### config.mk
export PLATFORM = ihp-sg13g2
export DESIGN_NAME = ex_wb_stage
export DESIGN_NICKNAME = d
export VERILOG_FILES = /design/src/rtl/ex_wb_stage.sv
export SDC_FILE = /design/constraint.sdc
export NUM_CORES = 1
export LEC_CHECK = 0
export BUFFER_PORTS_ARGS = -buffer_cell sg13g2_buf_2
export CORE_MARGIN = 18
export CORE_UTILIZATION = 48
export CTS_CLUSTER_SIZE = 5
export DETAILED_ROUTE_END_ITERATION = 10
export GPL_TIMING_DRIVEN = 0
export PLACE_DENSITY = 0.85
export SYNTH_ARGS = -nofsm -noshare
export SYNTH_HDL_FRONTEND = slang
export SYNTH_SLANG_ARGS = --single-unit
### constraint.sdc
create_clock -name clk -period 1.67 [get_ports clk]
set_clock_uncertainty 0.15 [all_clocks]
set_input_delay 0.4175 -clock clk [delete_from_list [all_inputs] [get_ports clk]]
set_output_delay 0.4175 -clock clk [all_outputs]
set_load 0.01 [all_outputs]
### src/rtl/ex_wb_stage.sv
// EX->WB pipeline register: holds the ALU result for writeback, owns the committed
// flag register, and resolves branches into a one-cycle redirect pulse.
module ex_wb_stage #(
  parameter int DATA_W = 32,
  parameter int REG_AW = 5,
  parameter int CNT_W  = 16
) (
  input  logic              clk,
  input  logic              rst,
  input  logic              in_valid,
  output logic              in_ready,
  input  logic [DATA_W-1:0] alu_out,
  input  logic              carry_in,
  input  logic              zero_in,
  input  logic              sign_in,
  input  logic              ovf_in,
  input  logic [REG_AW-1:0] in_rd,
  input  logic              in_wen,
  input  logic              in_flag_we,
  input  logic              in_br_en,
  input  logic [3:0]        in_br_cond,
  input  logic [DATA_W-1:0] in_br_target,
  input  logic              flush,
  output logic              out_valid,
  input  logic              out_ready,
  output logic [DATA_W-1:0] wb_data,
  output logic [REG_AW-1:0] wb_rd,
  output logic              wb_wen,
  output logic              br_taken,
  output logic [DATA_W-1:0] br_target,
  output logic [3:0]        flags_q,
  output logic [CNT_W-1:0]  stall_cnt
);

  logic accept;
  logic cond_hit;
  logic br_fire;
  logic stalled;

  assign in_ready = !out_valid || out_ready;
  assign accept   = in_valid && in_ready && !flush;
  assign stalled  = out_valid && !out_ready && !flush;

  // Condition tested against flags_q before this edge's update, so a
  // flag-writing branch sees the previous instruction's flags.
  always_comb begin
    cond_hit = 1'b0;
    case (in_br_cond)
      4'b0000: cond_hit = 1'b1;
      4'b0001: cond_hit = flags_q[2];
      4'b0010: cond_hit = !flags_q[2];
      4'b0011: cond_hit = flags_q[3];
      4'b0100: cond_hit = !flags_q[3];
      4'b0101: cond_hit = flags_q[1];
      4'b0110: cond_hit = !flags_q[1];
      4'b0111: cond_hit = flags_q[0];
      4'b1000: cond_hit = !flags_q[0];
      default: cond_hit = 1'b0;
    endcase
  end

  assign br_fire = accept && in_br_en && cond_hit;

  always_ff @(posedge clk or negedge rst) begin
    if (!rst) begin
      out_valid <= 1'b0;
      wb_data   <= '0;
      wb_rd     <= '0;
      wb_wen    <= 1'b0;
      br_taken  <= 1'b0;
      br_target <= '0;
      flags_q   <= '0;
      stall_cnt <= '0;
    end else begin
      br_taken <= br_fire;
      if (br_fire) br_target <= in_br_target;

      if (flush) begin
        out_valid <= 1'b0;
      end else if (accept) begin
        out_valid <= 1'b1;
        wb_data   <= alu_out;
        wb_rd     <= in_rd;
        wb_wen    <= in_wen;
      end else if (out_ready) begin
        out_valid <= 1'b0;
      end

      if (accept && in_flag_we) flags_q <= {carry_in, zero_in, sign_in, ovf_in};

      if (stalled && (stall_cnt != {CNT_W{1'b1}})) stall_cnt <= stall_cnt + 1'b1;
    end
  end

endmodule

==> impl_metrics.tcl, run 1 <==
set metrics [dict create \
    synth_area_leader_cell "dfrbpq_1" \
    seqPwrFrac_pct 63.1 \
    critPathMaxFanout 8 \
    worst_slack_ps 123 \
    yosysMostFrequentCell "dfrbpq_1" \
    ys_top_cells_by_area "dfrbpq_1, mux2_1, buf_16" \
    combPwrFrac_pct 15.8 \
    vias 2592 \
    fin_nets 551 \
    power_frac_clock_pct 21.0 \
    hold_ws_ps 84.7 \
    start_util_pct 49.0 \
    top_layer "Metal4" \
    grt_usage_pct 8.11 \
    fin_util_pct 64.7 \
    cts_max_level 4 \
    nWellTaps 0 \
    worstSkewPairLatency_ps 330 \
    slew_headroom_pct 89.9 \
    die_height_um 155 \
    p_sw_share_pct 18.4 \
    clockBufferDepth 2 \
    synth_cell_types 28 \
    die_area_um2 24100 \
    dr_wl_metal4_um 107 \
    pre_cts_ws_ps -283 \
    drive_above_1_share_pct 44.7 \
    setup_viol 0 \
    required_ps 1730 \
    grt_pass1_wl_mm 21.4 \
    antenna_found_initial 0 \
    violations "max-fanout violations" \
    io_buffers 177 \
    cts-root-buf "buf_4" \
    critPathLaunchType "register" \
    fin_cells 468 \
    drv_slew 0 \
    fillCellCount 649 \
    p_leak_nw 382 \
    postRouteAntennaNets 0 \
    rsz0062_at_grt "no" \
    cp.arrival_ps 1610 \
    drt-initial-drc-count 153 \
    multi_input_area_um2 2110 \
    fmax_mhz 646 \
    synthTopCellsByCount "dfrbpq_1, mux2_1, nand2_1, nand3_1, xnor2_1" \
    tightestPinTransition_ps 254 \
    ys_seq_area_share_pct 66.0 \
    overflow 0 \
    hp-class "in -> reg" \
    switchingPower_w 0.00110 \
    via_per_inst 5.54 \
    die_w_um 155 \
    path_clk_slew_ps 40 \
    yosys_warnings 1 \
    cts_buffers 17 \
    hold_violations 0 \
    syn_area_um2 6830 \
    ff_latch_area_um2 4510 \
    syn-num-nets 333 \
    synth-main-ff-cell "dfrbpq_1" \
    syn_avg_cell_area_um2 27.5 \
    cap_violations 0 \
    synthCells 248 \
    num_io_pins 178 \
    area_growth_pct 32.0 \
    crit_path_end_kind "register" \
    grt_max_degree 17 \
    p_int_w 0.00487 \
    drv_fanout 1 \
    ys_ff_latch 92 \
    power_density_nw_per_um2 662 \
    stdcell_area_um2 9020 \
    criticalPathCategory "reg -> reg" \
    n_antenna_cell 0 \
    routedWlPerCell_um 31.2 \
    dr_wl_metal3_mm 6.13 \
    post-route-period-util_pct 92.7 \
    post_cts.repair.setup_buffers 0 \
    fp-row-count 31 \
    postRouteWirelength_mm 14.6 \
    core_um2 13900 \
    clock-sinks 92 \
    ir_worst_vdd_v 0.0100 \
    placed_cells 447 \
    detailed_place.area_um2 8600 \
    grt_pass1_vias 2871 \
    place_congestion 0.579 \
    drtPass1Iterations 4 \
    synth_top_area_share_pct 66.0 \
    drcViolationCount 0 \
    cts_tree "built" \
    dp_hpwl_mm 12.0 \
    wl_metal2_mm 8.36 \
    fin_crit_ps 1550 \
    status "finished, violations left" \
]
## layout by cell type (no fill, tap or decap), drive strengths merged, types with 2 or more instances in the layout
cell and n:
buf 225, dfrbpq 92, mux2 77, nand2 9, nand3 9, xnor2 7, and2 6, nand4 6
inv 6, nor2 5, and4 5, nand2b 4, a21oi 3, nor2b 2, and3 2, or2 2
nor4 2
## worst max-delay path: stages (launching register included)
cell and delay (ps):
dfrbpq_1 220, nor4_1 170, nand2b_1 110, nand3_1 80, a221oi_1 150, buf_8 150
buf_16 80, buf_2 140, mux2_1 190
## cell type report
| class | count | share of cell area (%) |
|---|---|---|
| clock buffer | 17 | 4.35 |
| multi-input combinational | 145 | 23.4 |
| clock inverter | 4 | 0.241 |
| inverter | 2 | 0.121 |
| sequential | 92 | 50.0 |
| timing repair buffer | 199 | 19.7 |
| buffer | 9 | 2.25 |
## flip-flops by register name, indices dropped and copies added (netlist names)
signal	count
br_taken	1
br_target	32
flags_q	4
out_valid	1
stall_cnt	16
wb_data	32
wb_rd	5
wb_wen	1
## kinds of logic after synthesis
group | Yosys count | synth area share (%)
multiplexers | 77 | 20.5
buffers and inverters | 11 | 3.13
AND/OR/NAND/NOR | 54 | 7.81
AO/OA/AOI/OAI | 6 | 0.930
XOR/XNOR | 8 | 1.70
flip-flops | 92 | 66.0
## stage by stage
step / power [W] / TNS, ps
after detailed placement: 0.00476 / -10800
after CTS: 0.00602 / 0
after floorplan: 0.00418 / 0
after global routing: 0.00620 / 0
after global placement: 0.00471 / -19010
final: 0.00597 / 0
## metal layers
metal   global-route usage (%)  vias up
Metal2                    21.3     1177
Metal4                   0.114        0
Metal3                    12.1       20
Metal5                       0        -
Metal1                       -     1395
## worst paths after layout
check | startpoint | end | slack [ps] | depth (start not counted)
setup / recovery | flags_q[0] | br_target[18] | 120 | 8
hold / removal | flush | out_valid | 80 | 2
hold reg to reg | stall_cnt[4] | stall_cnt[4] | 160 | 1
max in group asynchronous | rst | wb_data[14] | 310 | 5
min in group asynchronous | rst | wb_data[19] | 320 | 2
setup reg to reg | flags_q[0] | br_target[18] | 120 | 8
## power groups by stage
stage | Sequential, W | Clock [W] | Combinational, W
4_1_cts | 0.00377 | 0.00128 | 0.000964
5_1_grt | 0.00382 | 0.00136 | 0.00102
3_3_place_gp | 0.00378 | 0 | 0.000929
3_5_place_dp | 0.00380 | 0 | 0.000963
2_1_floorplan | 0.00386 | 0 | 0.000312
6_report | 0.00377 | 0.00126 | 0.000945
## repair_timing
action | CTS | global route
hold buffers | 0 | 0
endpoints found under the setup margin | 0 | 39
resized for setup | 0 | 5
(Power assumes the default switching activity.)
==> inputs of run 2 (changes only) <==
--- a/config.mk
+++ b/config.mk
@@ -9,3 +9,3 @@
 export CORE_MARGIN = 18
-export CORE_UTILIZATION = 48
+export CORE_UTILIZATION = 44
 export CTS_CLUSTER_SIZE = 5
@@ -13,3 +13,3 @@
 export GPL_TIMING_DRIVEN = 0
-export PLACE_DENSITY = 0.85
+export PLACE_DENSITY = 0.82
 export SYNTH_ARGS = -nofsm -noshare
==> constraint.sdc (replaced) <==
create_clock -name clk -period 1.35 [get_ports clk]
set_clock_uncertainty 0.15 [all_clocks]
set_input_delay 0.27 -clock clk [delete_from_list [all_inputs] [get_ports clk]]
set_output_delay 0.27 -clock clk [all_outputs]
set_load 0.01 [all_outputs]
==> impl_metrics.tcl, run 2 (synthesis gave the netlist of run 1 again) <==
set metrics [dict create \
    status "finished, violations left" \
    violations "max-fanout violations, negative setup slack" \
    grt_max_degree 17 \
    num_io_pins 178 \
    fin_crit_ps 1370 \
    grt_usage_pct 9.26 \
    overflow 0 \
    die_height_um 161 \
    cp.arrival_ps 1450 \
    ir_worst_vdd_v 0.0154 \
    slowest_stage "dfrbpq_2" \
    cts-root-buf "buf_4" \
    required_ps 1430 \
    rsz0062_at_grt "yes" \
    cts_buffers 17 \
    die_area_um2 25800 \
    dr_wl_metal3_mm 7.00 \
    nWellTaps 0 \
    cap_violations 0 \
    drtPass1Iterations 4 \
    dp_hpwl_mm 12.0 \
    rr_worst_depth 7 \
    r2r-start "out_valid" \
    power_density_nw_per_um2 719 \
    clockBufferDepth 2 \
    top_regs "br_target x32, wb_data x32, stall_cnt x16" \
    slowest_delay_ps 200 \
    worst_slack_ps -22.9 \
    path_clk_slew_ps 40 \
    critPathLaunchType "register" \
    critPathMaxFanout 4 \
    drv_fanout 1 \
    holdPathEnd "flags_q[0]" \
    crit_path_end_kind "register" \
    fin_util_pct 70.8 \
    vias 3086 \
    fin_cells 566 \
    path_buf_inv 2 \
    hold_violations 0 \
    cp_cell_sequence "nand2b_2 > buf_8 > nor4_2 > buf_1 > and2_1 > and4_1 > mux2_1" \
    die_w_um 161 \
    timing.rr.end "stall_cnt[14]" \
    grt_pass1_vias 3277 \
    routedWlPerCell_um 31.5 \
    slew_headroom_pct 90.7 \
    drive_above_1_share_pct 39.9 \
    area_growth_pct 55.9 \
    drcViolationCount 0 \
    placed_cells 448 \
    wl_metal2_mm 10.6 \
    layout_commonest_cell "buf_2" \
    grt_pass1_wl_mm 26.2 \
    place_congestion 0.594 \
    io_buffers 177 \
    postRouteWirelength_mm 17.8 \
    fin_nets 649 \
    p_leak_nw 392 \
    tightestPinTransition_ps 232 \
    cts_max_level 4 \
    hp-class "in -> reg" \
    cts_tree "built" \
    hp-start "in_flag_we" \
    setup_viol 1 \
    whs_path_depth 3 \
    n_antenna_cell 0 \
    worstSkewPairLatency_ps 340 \
    clock-sinks 92 \
    drt-initial-drc-count 199 \
    dr_wl_metal4_um 178 \
    fmax_mhz 728 \
    post-route-period-util_pct 102 \
    via_per_inst 5.45 \
    postRouteAntennaNets 0 \
    fp-row-count 32 \
    cp_top_family "simple AND/OR/NAND/NOR gates" \
    drv_slew 0 \
    mostFrequentLayoutCells "buf_2, dfrbpq_1, mux2_1" \
    criticalPathCategory "reg -> reg" \
    core_um2 15000 \
    antenna_found_initial 0 \
    start_util_pct 45.4 \
    hold_ws_ps 115 \
    r2r_setup_slack_ps -20 \
]
## run 2: changes by cell type in the layout (fill, tap and decap cells not counted), moves of 5 or more
cell and delta:
buf_1 +17, dfrbpq_1 -7, buf_2 -5, dlygate4sd3_1 +76
dfrbpq_2 +7, buf_8 +5
## run 2: power breakdown
part	total (W)	internal [W]	switching, W
clock	0.00159	0.000903	0.000684
sequential	0.00469	0.00445	0.000237
combinational	0.00139	0.000837	0.000549
total	0.00766	0.00619	0.00147
## run 2: final cells by class
class                      count  area [um^2]
clock buffer                  17          392
fill                         591         4390
multi-input combinational    145         2130
inverter                       2         10.9
sequential                    92         4520
buffer                         7          191
clock inverter                 4         21.8
timing repair buffer         299         3390
## run 2: timing repair
| action | 4_1_cts | 5_1_grt |
|---|---|---|
| setup buffers | 9 | 15 |
| gates resized for setup | 21 | 20 |
| endpoints found under the hold margin | 75 | 0 |
| hold buffers | 76 | 0 |
| pin swaps | 5 | 10 |
| cloned | 0 | 0 |
| endpoints found under the setup margin | 51 | 58 |
## run 2: per-layer routing
layer | track usage [%] | up-vias | part of all wire, %
Metal1 | - | 1601 | -
Metal3 | 12.9 | 36 | 39
Metal5 | 0 | - | 0
Metal4 | 0 | 0 | 1.0
Metal2 | 25.8 | 1449 | 60
## run 2: worst min-delay path, delay by kind of cell
kind                   cells  cell delay (ps)
muxes                      1              150
and+or+nand+nor            1              100
buffers and inverters      1               60
## run 2: how the worst max path moves through the flow
stage / from / end / slack (ps) / cells past startpoint
global route: out_valid / br_target[5] / -90 / 8
CTS: out_valid / br_target[17] / 0.3 / 8
floorplan: out_ready / br_target[0] / -20 / 8
global placement: rst / wb_data[27] / -410 / 1
finish: out_valid / stall_cnt[14] / -20 / 7
detailed placement: out_ready / wb_data[28] / -480 / 9
## run 2: through the flow
stage                     cell area (um^2)  setup TNS [ps]  setup WS, ps  total power [W]
after floorplan                       6830            -509         -17.9          0.00517
after global placement                8440          -43170          -409          0.00584
after detailed placement              8600          -24930          -483          0.00588
after CTS                            10400               0         0.291          0.00763
after global routing                 10700           -1940         -86.5          0.00794
final                                10700           -22.9         -22.9          0.00766
